$ cat src/rtl/psram_pkg.sv
// Shared types and default widths for the PSRAM controller and its front end.
package psram_pkg;

   localparam int PSRAM_ADDRESS_BITS = 23;
   localparam int PSRAM_DATA_BITS    = 16;

   typedef enum logic [1:0] {
      IDLE    = 2'd0,
      ISSUE   = 2'd1,
      RD_WAIT = 2'd2
   } arb_state_t;

   typedef logic client_id_t;

endpackage

$ cat src/rtl/psram_rr_arbiter.sv
// Two-way round-robin grant; the registered pointer remembers the last client served.
module psram_rr_arbiter
   import psram_pkg::*;
(
   input  logic       clk,
   input  logic       reset,
   input  logic [1:0] req,
   input  logic       update,
   output logic [1:0] grant
);

   client_id_t last;

   always_comb begin
      grant = req;
      // Under contention the client that was not served last wins.
      if (req == 2'b11) grant = (last == 1'b1) ? 2'b01 : 2'b10;
   end

   always_ff @(posedge clk or posedge reset) begin
      if (reset) last <= 1'b1;
      else if (update && (grant != 2'b00)) last <= grant[1];
   end

endmodule

$ cat src/rtl/psram_port_arbiter.sv
// Two-client front end for the PSRAM controller: round-robin grant, one transaction
// in flight, fixed-latency read capture. Client handshake: req is held until a one-cycle ack.
module psram_port_arbiter
   import psram_pkg::*;
#(
   parameter int ADDRESS_BITS = PSRAM_ADDRESS_BITS,
   parameter int DATA_BITS    = PSRAM_DATA_BITS,
   parameter int RD_LATENCY   = 4
) (
   input  logic                    clk,
   input  logic                    reset,
   input  logic                    c0_req,
   input  logic                    c0_we,
   input  logic [ADDRESS_BITS-1:0] c0_address,
   input  logic [DATA_BITS-1:0]    c0_wr_data,
   output logic                    c0_ack,
   output logic [DATA_BITS-1:0]    c0_rd_data,
   output logic                    c0_rd_valid,
   input  logic                    c1_req,
   input  logic                    c1_we,
   input  logic [ADDRESS_BITS-1:0] c1_address,
   input  logic [DATA_BITS-1:0]    c1_wr_data,
   output logic                    c1_ack,
   output logic [DATA_BITS-1:0]    c1_rd_data,
   output logic                    c1_rd_valid,
   output logic                    psram_rd_en,
   output logic [ADDRESS_BITS-1:0] psram_rd_address,
   input  logic                    psram_rd_ack,
   input  logic [DATA_BITS-1:0]    psram_rd_data,
   output logic                    psram_wr_en,
   output logic [ADDRESS_BITS-1:0] psram_wr_address,
   output logic [DATA_BITS-1:0]    psram_wr_data,
   input  logic                    psram_wr_ack,
   output arb_state_t              dbg_state
);

   localparam int CNT_W = $clog2(RD_LATENCY + 1);

   arb_state_t              state;
   client_id_t              owner;
   logic [CNT_W-1:0]        cnt;
   logic [1:0]              grant;
   logic                    grant_en;
   client_id_t              sel_id;
   logic                    sel_we;
   logic [ADDRESS_BITS-1:0] sel_address;
   logic [DATA_BITS-1:0]    sel_wr_data;

   psram_rr_arbiter u_rr (
      .clk    (clk),
      .reset  (reset),
      .req    ({c1_req, c0_req}),
      .update (grant_en),
      .grant  (grant)
   );

   // Ack is combinational so a client is accepted in its first requesting IDLE cycle;
   // gating with reset keeps every output low while reset is held.
   assign grant_en    = (state == IDLE) && !reset && (c0_req || c1_req);
   assign c0_ack      = grant_en && grant[0];
   assign c1_ack      = grant_en && grant[1];
   assign sel_id      = grant[1];
   assign sel_we      = sel_id ? c1_we      : c0_we;
   assign sel_address = sel_id ? c1_address : c0_address;
   assign sel_wr_data = sel_id ? c1_wr_data : c0_wr_data;
   assign dbg_state   = state;

   always_ff @(posedge clk or posedge reset) begin
      if (reset) begin
         state            <= IDLE;
         owner            <= 1'b0;
         cnt              <= '0;
         psram_rd_en      <= 1'b0;
         psram_wr_en      <= 1'b0;
         psram_rd_address <= '0;
         psram_wr_address <= '0;
         psram_wr_data    <= '0;
         c0_rd_data       <= '0;
         c1_rd_data       <= '0;
         c0_rd_valid      <= 1'b0;
         c1_rd_valid      <= 1'b0;
      end else begin
         c0_rd_valid <= 1'b0;
         c1_rd_valid <= 1'b0;
         case (state)
            IDLE: begin
               if (grant_en) begin
                  owner            <= sel_id;
                  psram_wr_en      <= sel_we;
                  psram_rd_en      <= !sel_we;
                  psram_rd_address <= sel_address;
                  psram_wr_address <= sel_address;
                  psram_wr_data    <= sel_wr_data;
                  state            <= ISSUE;
               end
            end
            ISSUE: begin
               // Only the ack of the channel actually enabled is honoured.
               if (psram_wr_en && psram_wr_ack) begin
                  psram_wr_en <= 1'b0;
                  state       <= IDLE;
               end else if (psram_rd_en && psram_rd_ack) begin
                  psram_rd_en <= 1'b0;
                  cnt         <= '0;
                  state       <= RD_WAIT;
               end
            end
            RD_WAIT: begin
               if (cnt == CNT_W'(RD_LATENCY - 1)) begin
                  if (owner) begin
                     c1_rd_data  <= psram_rd_data;
                     c1_rd_valid <= 1'b1;
                  end else begin
                     c0_rd_data  <= psram_rd_data;
                     c0_rd_valid <= 1'b1;
                  end
                  state <= IDLE;
               end else begin
                  cnt <= cnt + 1'b1;
               end
            end
            default: state <= IDLE;
         endcase
      end
   end

endmodule

$ cat config.mk
export PLATFORM = asap7
export DESIGN_NAME = psram_port_arbiter
export DESIGN_NICKNAME = d
export VERILOG_FILES = /design/src/rtl/psram_pkg.sv /design/src/rtl/psram_rr_arbiter.sv /design/src/rtl/psram_port_arbiter.sv
export SDC_FILE = /design/constraint.sdc
export NUM_CORES = 1
export LEC_CHECK = 0
export BUFFER_PORTS_ARGS = -buffer_cell BUFx4_ASAP7_75t_R
export CAP_MARGIN = 0
export CORE_UTILIZATION = 30
export CORNER = WC
export CTS_CLUSTER_DIAMETER = 8
export DETAILED_ROUTE_END_ITERATION = 10
export PLACE_DENSITY = 0.57
export SLEW_MARGIN = 0
export SYNTH_ARGS = -nofsm -noshare
export SYNTH_HDL_FRONTEND = slang
export SYNTH_HIERARCHICAL = 1
export SYNTH_MINIMUM_KEEP_SIZE = 0
export SYNTH_SLANG_ARGS = --single-unit
$ cat constraint.sdc
# times in ps, capacitances in fF
create_clock -name clk -period 500 [get_ports clk]
set_clock_uncertainty 20 [all_clocks]
set_input_delay 25 -clock clk [delete_from_list [all_inputs] [get_ports clk]]
set_output_delay 25 -clock clk [all_outputs]
set_load 0.5 [all_outputs]
==> impl_table.tex, run 1 <==
\begin{tabular}{lr}
\hline
Metric & Value \\
\hline
\multicolumn{2}{l}{\textbf{Timing}} \\
\quad Setup repair after global routing missed its margin & false \\
\quad Total negative setup slack & 0 ps \\
\quad Max Slew Vio Count & 0 \\
\quad Final-report hold violation count & 0 \\
\quad Share of the clock period used by the worst path after layout & 93.9\% \\
\quad Remaining max-slew budget at the tightest pin & 38.4\% \\
\quad Smallest setup slack after layout & 30.3 ps \\
\quad Fmax & 2.13 GHz \\
\quad Tightest Pin Transition & 197 ps \\
\quad Number of setup violations in the final report & 0 \\
\quad Fin crit period & 470 ps \\
\multicolumn{2}{l}{\textbf{Synthesis}} \\
\quad Fraction of post-synthesis cell area in the top cell type by area & 48.7\% \\
\quad Synth Flop Type & DFFASRHQNx1 \\
\quad Cell taking the most area after synthesis & DFFASRHQNx1 \\
\quad Post-synthesis instance total & 478 \\
\quad Share of synthesized area occupied by flip-flops and latches & 48.7\% \\
\quad Distinct cells, synth & 25 \\
\quad Cell types with the highest counts after synthesis & 124 x INVx1, 82 x DFFASRHQNx1, 42 x AOI21x1, 42 x NAND2x1, 41 x OA211x2 \\
\quad Fraction of synthesis flops using an asynchronous set or reset pin & 100\% \\
\quad Mapped Avg Cell Area & 0.133 µm² \\
\quad Library cell with the highest instance count after synthesis & INVx1 \\
\quad Synthesis Warnings & 33 \\
\quad Synthesized cell area & 63.8 µm² \\
\quad Cells taking the most area after synthesis & DFFASRHQNx1 49\%, INVx1 8.5\%, AOI21x1 7.7\% \\
\quad Synthesized flop and latch total & 82 \\
\multicolumn{2}{l}{\textbf{Floorplan}} \\
\quad Number of core rows & 53 \\
\quad Initial core utilization & 30.7\% \\
\quad \# IOs & 204 \\
\quad Total die area & 275 µm² \\
\quad Height of the die & 16.6 µm \\
\quad Chip Width & 16.6 µm \\
\quad Core area & 208 µm² \\
\multicolumn{2}{l}{\textbf{Layout}} \\
\quad Final standard cell area without fillers & 103 µm² \\
\quad Number of nets in the finished design & 1020 \\
\quad Area Overhead vs Synth & 61.2\% \\
\quad Share of final-layout standard cells stronger than drive strength 1 & 58.0\% \\
\quad Number of standard cells in the final layout excluding fillers & 1029 \\
\quad Antenna diode count & 0 \\
\multicolumn{2}{l}{\textbf{Clock network}} \\
\quad Reg clk slew, reported paths & 37 ps \\
\quad CTS buffer count & 9 \\
\quad Deepest level of the CTS H-tree & 3 \\
\quad Clock tree from TritonCTS & built \\
\quad Root Buffer & BUFx4 \\
\quad Count of instances resized after the clock tree is built & 0 \\
\quad Skew-Pair Late Insertion Delay & 92 ps \\
\quad Number of sinks handled by clock tree synthesis & 82 \\
\quad Longest Clk Path Bufs & 2 \\
\multicolumn{2}{l}{\textbf{Detailed routing}} \\
\quad DRC errors left & 0 \\
\quad Post-detailed-routing wire length & 1.66 mm \\
\quad Number of detailed-routing iterations run before antenna repair & 4 \\
\quad Detailed-route wire length per cell & 1.61 µm \\
\quad Count of nets left with antenna violations after detail routing & 0 \\
\quad Via count & 5702 \\
\quad Detail-routed via count per cell & 5.54 \\
\quad Starting DRT DRC Count & 90 \\
\multicolumn{2}{l}{\textbf{Place}} \\
\quad Place WS & 59.6 ps \\
\quad Buffers added on ports & 203 \\
\quad Cell area reported after detailed placement & 87.4 µm² \\
\quad DP HPWL & 1.22 mm \\
\quad Placed instance count & 828 \\
\quad RePlAce Congestion & 0.556 \\
\multicolumn{2}{l}{\textbf{Power}} \\
\quad Power density over the cells & 8290 nW/µm² \\
\quad Peak supply drop & 0.00199 V \\
\quad Total chip power & 0.000852 W \\
\quad Static Leakage & 1180 nW \\
\multicolumn{2}{l}{\textbf{Worst setup path}} \\
\quad R2R Path End & psram\_wr\_address[3] \\
\quad Category of the worst setup path capture point & output pin \\
\quad Peak fanout along the critical path & 33 \\
\quad Worst setup path endpoint & c1\_ack \\
\quad Setup slack of the most critical reg-to-reg path & 31 ps \\
\quad Depth of the worst register-to-register path & 8 \\
\quad Classification of the worst setup path & reg2out \\
\quad Worst path arrival time & 425 ps \\
\quad Category of the worst setup path launch point & flip-flop \\
\quad Beginning of the worst register-to-register path & u\_rr/last \\
\quad Worst setup startpoint & dbg\_state[1] \\
\quad Critical Path RT & 455 ps \\
\multicolumn{2}{l}{\textbf{Global route}} \\
\quad Total Routing Usage GR & 7.40\% \\
\quad Global-route wire length before repair & 2.67 mm \\
\quad Pin count of the biggest net entering global routing & 44 \\
\quad Number of global-route vias before repair & 5653 \\
\quad Global route total overflow & 0 \\
\multicolumn{2}{l}{\textbf{Worst hold path}} \\
\quad Hold Path Class & in2reg \\
\multicolumn{2}{l}{\textbf{Run status}} \\
\quad Run status & completed \\
\multicolumn{2}{l}{\textbf{Flow run}} \\
\quad Count of max-cap constraint violations & 0 \\
\hline
\end{tabular}
-- kinds of logic after synthesis --
logic type / share of synthesized area (%)
AO/OA/AOI/OAI: 21.9
AND/OR/NAND/NOR: 12.8
buffers and inverters: 16.4
other: 0.137
flip-flops: 48.7
-- layout make-up --
type | count | area, µm²
clock buffer | 14 | 1.78
clock inverter | 2 | 0.175
fill | 1108 | 105
inverter | 128 | 5.77
multi-input combinational | 217 | 22.1
sequential | 82 | 31.1
tap | 106 | 3.09
tie | 82 | 3.59
timing repair buffer | 398 | 35.2
-- flip-flops by register name (all words and copies together) (netlist names) --
signal / count
cnt: 3
u_rr/last: 1
c0_rd_valid: 1
c1_rd_valid: 1
owner: 1
psram_wr_en: 1
psram_wr_address: 23
dbg_state: 2
c1_rd_data: 16
c0_rd_data: 16
psram_wr_data: 16
psram_rd_en: 1
-- per-stage QoR --
step / utilization [%] / hold WS [ps]
floorplan: - / -25.1
global placement: 42.0 / 20.8
detailed placement: 42.0 / 21.2
CTS: 49.0 / -10.1
global route: 49.5 / 0.000305
finish: 49.5 / 5.45
-- routing by layer --
layer | global-route usage [%] | wire length, µm | vias up
M6 | 0 | 0 | 0
M5 | 3.15 | 95 | 0
M7 | 0 | 0 | -
M1 | - | - | 2239
M4 | 3.62 | 175 | 115
M2 | 15.2 | 609 | 3027
M3 | 14.4 | 779 | 321
-- layout by cell type, fill, tap and decap left out, drive strengths merged --
cell and count:
BUF 412, INV 130, DFFASRHQN 82, TIEHI 82, NAND2 42, AOI21 42
OA211 41, OR2 35, OA21 34, AND2 5, AO21 5, OR3 3
AND3 3, OR5 2, NOR2 1, NAND3 1, AO32 1, AO221 1
OAI21 1
-- report_power, final --
part / leakage, nW / internal (W) / switching, W
Combinational: 953 / 0.000292 / 0.000164
Clock: 34.7 / 0.0000533 / 0.0000511
Sequential: 194 / 0.000251 / 0.0000403
Total: 1180 / 0.000596 / 0.000255
-- critical path, cell delays in order, from the launching register on --
cell	delay, ps
DFFASRHQNx1	101
NAND2x1	19
OR3x1	54
INVx2	28
BUFx6f	49
AND2x2	42
BUFx4	33
-- how the worst min path moves through the flow --
stage	depth (start not counted)	to	from	slack [ps]
2_1_floorplan	1	u_rr/last	reset	-25
3_3_place_gp	2	u_rr/last	reset	21
5_1_grt	4	c1_rd_data[6]	psram_rd_data[6]	0.0003
4_1_cts	3	psram_wr_en	c0_we	-10
3_5_place_dp	2	u_rr/last	reset	21
6_report	4	c0_rd_data[6]	psram_rd_data[6]	5
-- repair_timing --
| item | CTS | global route |
|---|---|---|
| hold endpoints to repair | 123 | 15 |
| setup buffers | 1 | 3 |
| hold buffers | 170 | 11 |
| endpoints found under the setup margin | 2 | 8 |
No activity file was read; power rests on OpenSTA's default activity.
==> run 2: changes to the inputs <==
--- a/config.mk
+++ b/config.mk
@@ -7,6 +7,7 @@
 export LEC_CHECK = 0
 export BUFFER_PORTS_ARGS = -buffer_cell BUFx4_ASAP7_75t_R
 export CAP_MARGIN = 0
+export CORE_MARGIN = 1.5
 export CORE_UTILIZATION = 30
 export CORNER = WC
 export CTS_CLUSTER_DIAMETER = 8
==> impl_table.tex, run 2 (synthesized netlist as in run 1, its figures left out) <==
\begin{tabular}{lr}
\hline
Metric & Value \\
\hline
\multicolumn{2}{l}{\textbf{Worst setup path}} \\
\quad R2R Path End & psram\_wr\_address[14] \\
\quad Worst path arrival time & 430 ps \\
\quad Setup slack of the most critical reg-to-reg path & 31 ps \\
\quad Classification of the worst setup path & reg2out \\
\quad Dominant delay contributor by cell family on the critical path & flip-flops \\
\quad Critical Path RT & 455 ps \\
\quad Crit path buf inv count & 3 \\
\quad Highest-delay cell along the critical path & DFFASRHQNx1 \\
\quad Largest stage delay, worst path & 114 ps \\
\quad Crit path cell chain & NAND2x1, OR3x1, INVx3, BUFx12f, AND2x2, BUFx4 \\
\quad Category of the worst setup path launch point & flip-flop \\
\quad Peak fanout along the critical path & 32 \\
\quad Beginning of the worst register-to-register path & u\_rr/last \\
\quad Category of the worst setup path capture point & output pin \\
\quad Depth of the worst register-to-register path & 8 \\
\multicolumn{2}{l}{\textbf{Layout}} \\
\quad Flip-flop count of the largest register after layout & 23 \\
\quad Area Overhead vs Synth & 63.7\% \\
\quad Number of nets in the finished design & 1038 \\
\quad Most common library cell in the layout ignoring fill and taps & BUFx4 \\
\quad Register area & 31.1 µm² \\
\quad Antenna diode count & 0 \\
\quad Highest-count cells in the layout ignoring fill and taps & 212 x BUFx4, 206 x BUFx2, 122 x INVx1 \\
\quad Fin util & 50.3\% \\
\quad Total area of multi-input combinational cells & 22.1 µm² \\
\quad Final standard cell area without fillers & 104 µm² \\
\quad Register containing the most flip-flops in the final layout & psram\_wr\_address \\
\quad Share of final-layout standard cells stronger than drive strength 1 & 58.8\% \\
\quad Number of filler cells placed in the layout & 1084 \\
\quad Number of standard cells in the final layout excluding fillers & 1047 \\
\multicolumn{2}{l}{\textbf{Place}} \\
\quad Placed instance count & 829 \\
\quad Buffers added on ports & 203 \\
\quad RePlAce Congestion & 0.546 \\
\quad DP HPWL & 1.34 mm \\
\quad Cell area reported after detailed placement & 87.7 µm² \\
\multicolumn{2}{l}{\textbf{Clock network}} \\
\quad Clock tree from TritonCTS & built \\
\quad Reg clk slew, reported paths & 43 ps \\
\quad Longest Clk Path Bufs & 2 \\
\quad Skew-Pair Late Insertion Delay & 95 ps \\
\quad Root Buffer & BUFx4 \\
\quad Number of sinks handled by clock tree synthesis & 82 \\
\quad CTS buffer count & 9 \\
\quad Deepest level of the CTS H-tree & 3 \\
\multicolumn{2}{l}{\textbf{Floorplan}} \\
\quad Number of core rows & 53 \\
\quad \# IOs & 204 \\
\quad Chip Width & 17.6 µm \\
\quad Height of the die & 17.6 µm \\
\quad Total die area & 309 µm² \\
\quad Core area & 208 µm² \\
\quad Initial core utilization & 30.7\% \\
\multicolumn{2}{l}{\textbf{Timing}} \\
\quad Fmax & 2.10 GHz \\
\quad Final-report hold violation count & 0 \\
\quad Tightest Pin Transition & 180 ps \\
\quad Setup repair after global routing missed its margin & false \\
\quad Max Slew Vio Count & 0 \\
\quad Remaining max-slew budget at the tightest pin & 43.7\% \\
\quad Number of setup violations in the final report & 0 \\
\quad Fin crit period & 475 ps \\
\quad Share of the clock period used by the worst path after layout & 95.0\% \\
\quad Total negative setup slack & 0 ps \\
\multicolumn{2}{l}{\textbf{Detailed routing}} \\
\quad Count of nets left with antenna violations after detail routing & 0 \\
\quad M3 WL & 809 µm \\
\quad Wire length on M4 & 173 µm \\
\quad Post-detailed-routing wire length & 1.77 mm \\
\quad Detailed-route wire length per cell & 1.69 µm \\
\quad Starting DRT DRC Count & 97 \\
\quad M2 routed wirelength after detailed routing & 650 µm \\
\quad Via count & 5715 \\
\quad DRC errors left & 0 \\
\quad Number of detailed-routing iterations run before antenna repair & 4 \\
\quad Detail-routed via count per cell & 5.46 \\
\multicolumn{2}{l}{\textbf{Global route}} \\
\quad Global-route wire length before repair & 2.77 mm \\
\quad Pin count of the biggest net entering global routing & 45 \\
\quad Number of global-route vias before repair & 5738 \\
\quad Total Routing Usage GR & 7.02\% \\
\quad Global route total overflow & 0 \\
\multicolumn{2}{l}{\textbf{Worst hold path}} \\
\quad Hold Path Class & in2reg \\
\quad Hold EP & psram\_wr\_en \\
\quad Worst Hold Launch & psram\_wr\_ack \\
\quad Number of cells on the worst hold path & 5 \\
\multicolumn{2}{l}{\textbf{Run status}} \\
\quad Run status & completed \\
\multicolumn{2}{l}{\textbf{Power}} \\
\quad Power density over the cells & 8130 nW/µm² \\
\quad Static Leakage & 1200 nW \\
\quad Peak supply drop & 0.00215 V \\
\multicolumn{2}{l}{\textbf{Flow run}} \\
\quad Count of max-cap constraint violations & 0 \\
\hline
\end{tabular}
==> run 2: per-stage QoR <==
| stage | hold WS (ps) | worst slack [ps] | power [W] |
|---|---|---|---|
| floorplan | -25.1 | 80.7 | 0.000507 |
| global placement | 19.9 | 73.7 | 0.000683 |
| detailed placement | 20.9 | 66.8 | 0.000686 |
| CTS | -29.3 | 2.45 | 0.000848 |
| global route | 1.84 | 5.53 | 0.000888 |
| finish | 8.03 | 24.9 | 0.000850 |
==> run 2: routing by layer <==
metal,up-vias,GRT usage (%),part of all wire (%)
M7,-,0,0
M6,0,0,0
M5,0,3.52,7.5
M1,2275,-,-
M3,344,13.7,46
M2,2966,14.3,37
M4,130,2.99,9.8
==> run 2: worst reg2reg max path, stage delays in order, from the launching register on <==
cell	delay [ps]
DFFASRHQNx1	103
OA21x2	51
INVx3	47
BUFx6f	63
NAND2x1	21
OA211x2	55
BUFx2	32
AOI21x1	17
BUFx2	33
==> run 2: how the worst max path moves through the flow <==
stage | slack [ps] | endpoint | cells past startpoint | start
after floorplan | 81 | c0_rd_data[0] | 1 | reset
after global placement | 74 | c0_rd_data[8] | 5 | cnt[0]
after detailed placement | 67 | c0_rd_data[7] | 5 | cnt[0]
after CTS | 2 | c1_ack | 6 | dbg_state[0]
after global routing | 6 | c1_ack | 6 | dbg_state[0]
final | 25 | c1_ack | 6 | dbg_state[0]
==> run 2: where the power goes <==
part            total, W  switching [W]  internal, W
Sequential      0.000291      0.0000401     0.000251
Clock          0.0000961      0.0000582    0.0000379
Combinational   0.000462       0.000167     0.000294
==> run 2: layout make-up <==
class | instances | share of cell area [%]
Timing Repair Buffer | 416 | 35.3
Clock buffer | 10 | 1.07
Inverter | 128 | 5.54
Tap cell | 106 | 2.96
Sequential cell | 82 | 29.8
Clock inverter | 6 | 0.768
Tie cell | 82 | 3.43
Multi-Input combinational cell | 217 | 21.2
==> run 2: timing repair <==
| action | in CTS | in global routing |
|---|---|---|
| hold buffers | 171 | 30 |
| gates resized for setup | 0 | 2 |
| endpoints found under the hold margin | 117 | 18 |
| setup buffers | 1 | 0 |
| setup endpoints to repair | 1 | 1 |
==> run 3: changes to the inputs <==
==> constraint.sdc (replaced) <==
# times in ps, capacitances in fF
create_clock -name clk -period 500 [get_ports clk]
set_clock_uncertainty 20 [all_clocks]
set_input_delay 25 -clock clk [delete_from_list [all_inputs] [get_ports clk]]
set_output_delay 25 -clock clk [all_outputs]
set_load 5 [all_outputs]
==> impl_table.tex, run 3 (synthesized netlist as in run 1, its figures left out) <==
\begin{tabular}{lr}
\hline
Metric & Value \\
\hline
\multicolumn{2}{l}{\textbf{Worst setup path}} \\
\quad Worst setup startpoint & dbg\_state[1] \\
\quad Critical Path RT & 455 ps \\
\quad R2R Path End & psram\_wr\_address[14] \\
\quad Beginning of the worst register-to-register path & u\_rr/last \\
\quad Category of the worst setup path launch point & flip-flop \\
\quad Classification of the worst setup path & reg2out \\
\quad Worst path arrival time & 429 ps \\
\quad Category of the worst setup path capture point & output pin \\
\quad Setup slack of the most critical reg-to-reg path & 31 ps \\
\quad Depth of the worst register-to-register path & 8 \\
\quad Peak fanout along the critical path & 32 \\
\multicolumn{2}{l}{\textbf{Flow run}} \\
\quad Count of max-cap constraint violations & 0 \\
\multicolumn{2}{l}{\textbf{Layout}} \\
\quad Most common library cell in the layout ignoring fill and taps & BUFx4 \\
\quad Area Overhead vs Synth & 63.8\% \\
\quad Antenna diode count & 0 \\
\quad Register containing the most flip-flops in the final layout & psram\_wr\_address \\
\quad Highest-count cells in the layout ignoring fill and taps & 212 x BUFx4, 207 x BUFx2, 122 x INVx1 \\
\quad Number of nets in the finished design & 1039 \\
\quad Share of final-layout standard cells stronger than drive strength 1 & 58.8\% \\
\quad Flip-flop count of the largest register after layout & 23 \\
\quad Final standard cell area without fillers & 105 µm² \\
\multicolumn{2}{l}{\textbf{Timing}} \\
\quad Share of the clock period used by the worst path after layout & 94.8\% \\
\quad Final worst hold slack & 7.35 ps \\
\quad Total negative setup slack & 0 ps \\
\quad Fmax & 2.11 GHz \\
\quad Smallest setup slack after layout & 26.1 ps \\
\quad Setup repair after global routing missed its margin & false \\
\quad Remaining max-slew budget at the tightest pin & 43.6\% \\
\quad Fin crit period & 474 ps \\
\quad Max Slew Vio Count & 0 \\
\quad Final-report hold violation count & 0 \\
\quad Tightest Pin Transition & 180 ps \\
\quad Number of setup violations in the final report & 0 \\
\multicolumn{2}{l}{\textbf{Floorplan}} \\
\quad Number of core rows & 53 \\
\quad Chip Width & 17.6 µm \\
\quad \# IOs & 204 \\
\quad Initial core utilization & 30.7\% \\
\quad Total die area & 309 µm² \\
\quad Height of the die & 17.6 µm \\
\quad Core area & 208 µm² \\
\multicolumn{2}{l}{\textbf{Clock network}} \\
\quad Reg clk slew, reported paths & 44 ps \\
\quad Root Buffer & BUFx4 \\
\quad Longest Clk Path Bufs & 2 \\
\quad Number of sinks handled by clock tree synthesis & 82 \\
\quad Deepest level of the CTS H-tree & 3 \\
\quad CTS buffer count & 9 \\
\quad Skew-Pair Late Insertion Delay & 96 ps \\
\quad Clock tree from TritonCTS & built \\
\multicolumn{2}{l}{\textbf{Global route}} \\
\quad Pin count of the biggest net entering global routing & 45 \\
\quad Global-route wire length before repair & 2.78 mm \\
\quad Global route total overflow & 0 \\
\quad Total Routing Usage GR & 7.03\% \\
\quad Number of global-route vias before repair & 5750 \\
\multicolumn{2}{l}{\textbf{Power}} \\
\quad Power density over the cells & 9710 nW/µm² \\
\quad Peak supply drop & 0.00240 V \\
\quad Static Leakage & 1200 nW \\
\quad Total chip power & 0.00101 W \\
\multicolumn{2}{l}{\textbf{Worst hold path}} \\
\quad Number of cells on the worst hold path & 5 \\
\quad Hold Path Class & in2reg \\
\quad Worst Hold Launch & psram\_wr\_ack \\
\quad Hold EP & psram\_wr\_en \\
\multicolumn{2}{l}{\textbf{Detailed routing}} \\
\quad Number of detailed-routing iterations run before antenna repair & 4 \\
\quad M3 WL & 811 µm \\
\quad Detail-routed via count per cell & 5.42 \\
\quad M2 routed wirelength after detailed routing & 649 µm \\
\quad Detailed-route wire length per cell & 1.69 µm \\
\quad Top layer reached by signal wires & M5 \\
\quad Post-detailed-routing wire length & 1.77 mm \\
\quad Via count & 5682 \\
\quad Count of nets left with antenna violations after detail routing & 0 \\
\quad DRC errors left & 0 \\
\quad Wire length on M4 & 173 µm \\
\quad Starting DRT DRC Count & 86 \\
\multicolumn{2}{l}{\textbf{Run status}} \\
\quad Run status & completed \\
\multicolumn{2}{l}{\textbf{Place}} \\
\quad DP HPWL & 1.34 mm \\
\quad Place WS & 66.8 ps \\
\quad RePlAce Congestion & 0.546 \\
\quad Buffers added on ports & 203 \\
\quad Cell area reported after detailed placement & 87.7 µm² \\
\hline
\end{tabular}
==> run 3: layer usage <==
layer	vias to the layer above	track usage, %
M5	0	3.52
M6	0	0
M7	-	0
M4	128	2.99
M1	2277	-
M2	2927	14.3
M3	350	13.8
==> run 3: worst max path at each step <==
stage,to,slack (ps)
detailed placement,c0_rd_data[7],67
global placement,c0_rd_data[8],74
finish,c1_ack,26
floorplan,c0_rd_data[0],81
global route,c1_ack,4
CTS,c1_ack,10
==> run 3: critical path, stage by stage, from the launching register on <==
cell,delay (ps)
DFFASRHQNx1,100
NAND2x1,19
OR3x1,54
INVx2,38
BUFx12f,44
AND2x2,34
BUFx4,41
==> run 3: power by group <==
group          internal, W  switching [W]  total (W)
registers         0.000251      0.0000394   0.000291
clock network    0.0000379      0.0000582  0.0000962
logic             0.000298       0.000329   0.000628
==> run 3: cell type report <==
type                       count  area, µm²
fill                        1079        103
timing repair buffer         417       36.9
sequential                    82       31.1
multi-input combinational    217       22.1
inverter                     128       5.77
tie                           82       3.59
tap                          106       3.09
clock buffer                  10       1.12
clock inverter                 6      0.802
==> run 3: timing repair <==
| action | CTS | global route |
|---|---|---|
| hold endpoints to repair | 117 | 18 |
| hold buffers | 171 | 30 |
| setup buffers | 2 | 0 |
| setup endpoints to repair | 1 | 1 |
| resized for setup | 0 | 1 |
==> run 3: metrics by stage <==
stage	instances	utilization [%]
2_1_floorplan	558	-
3_3_place_gp	829	42.2
5_1_grt	1048	50.3
3_5_place_dp	829	42.2
6_report	1048	50.3
4_1_cts	1018	49.2
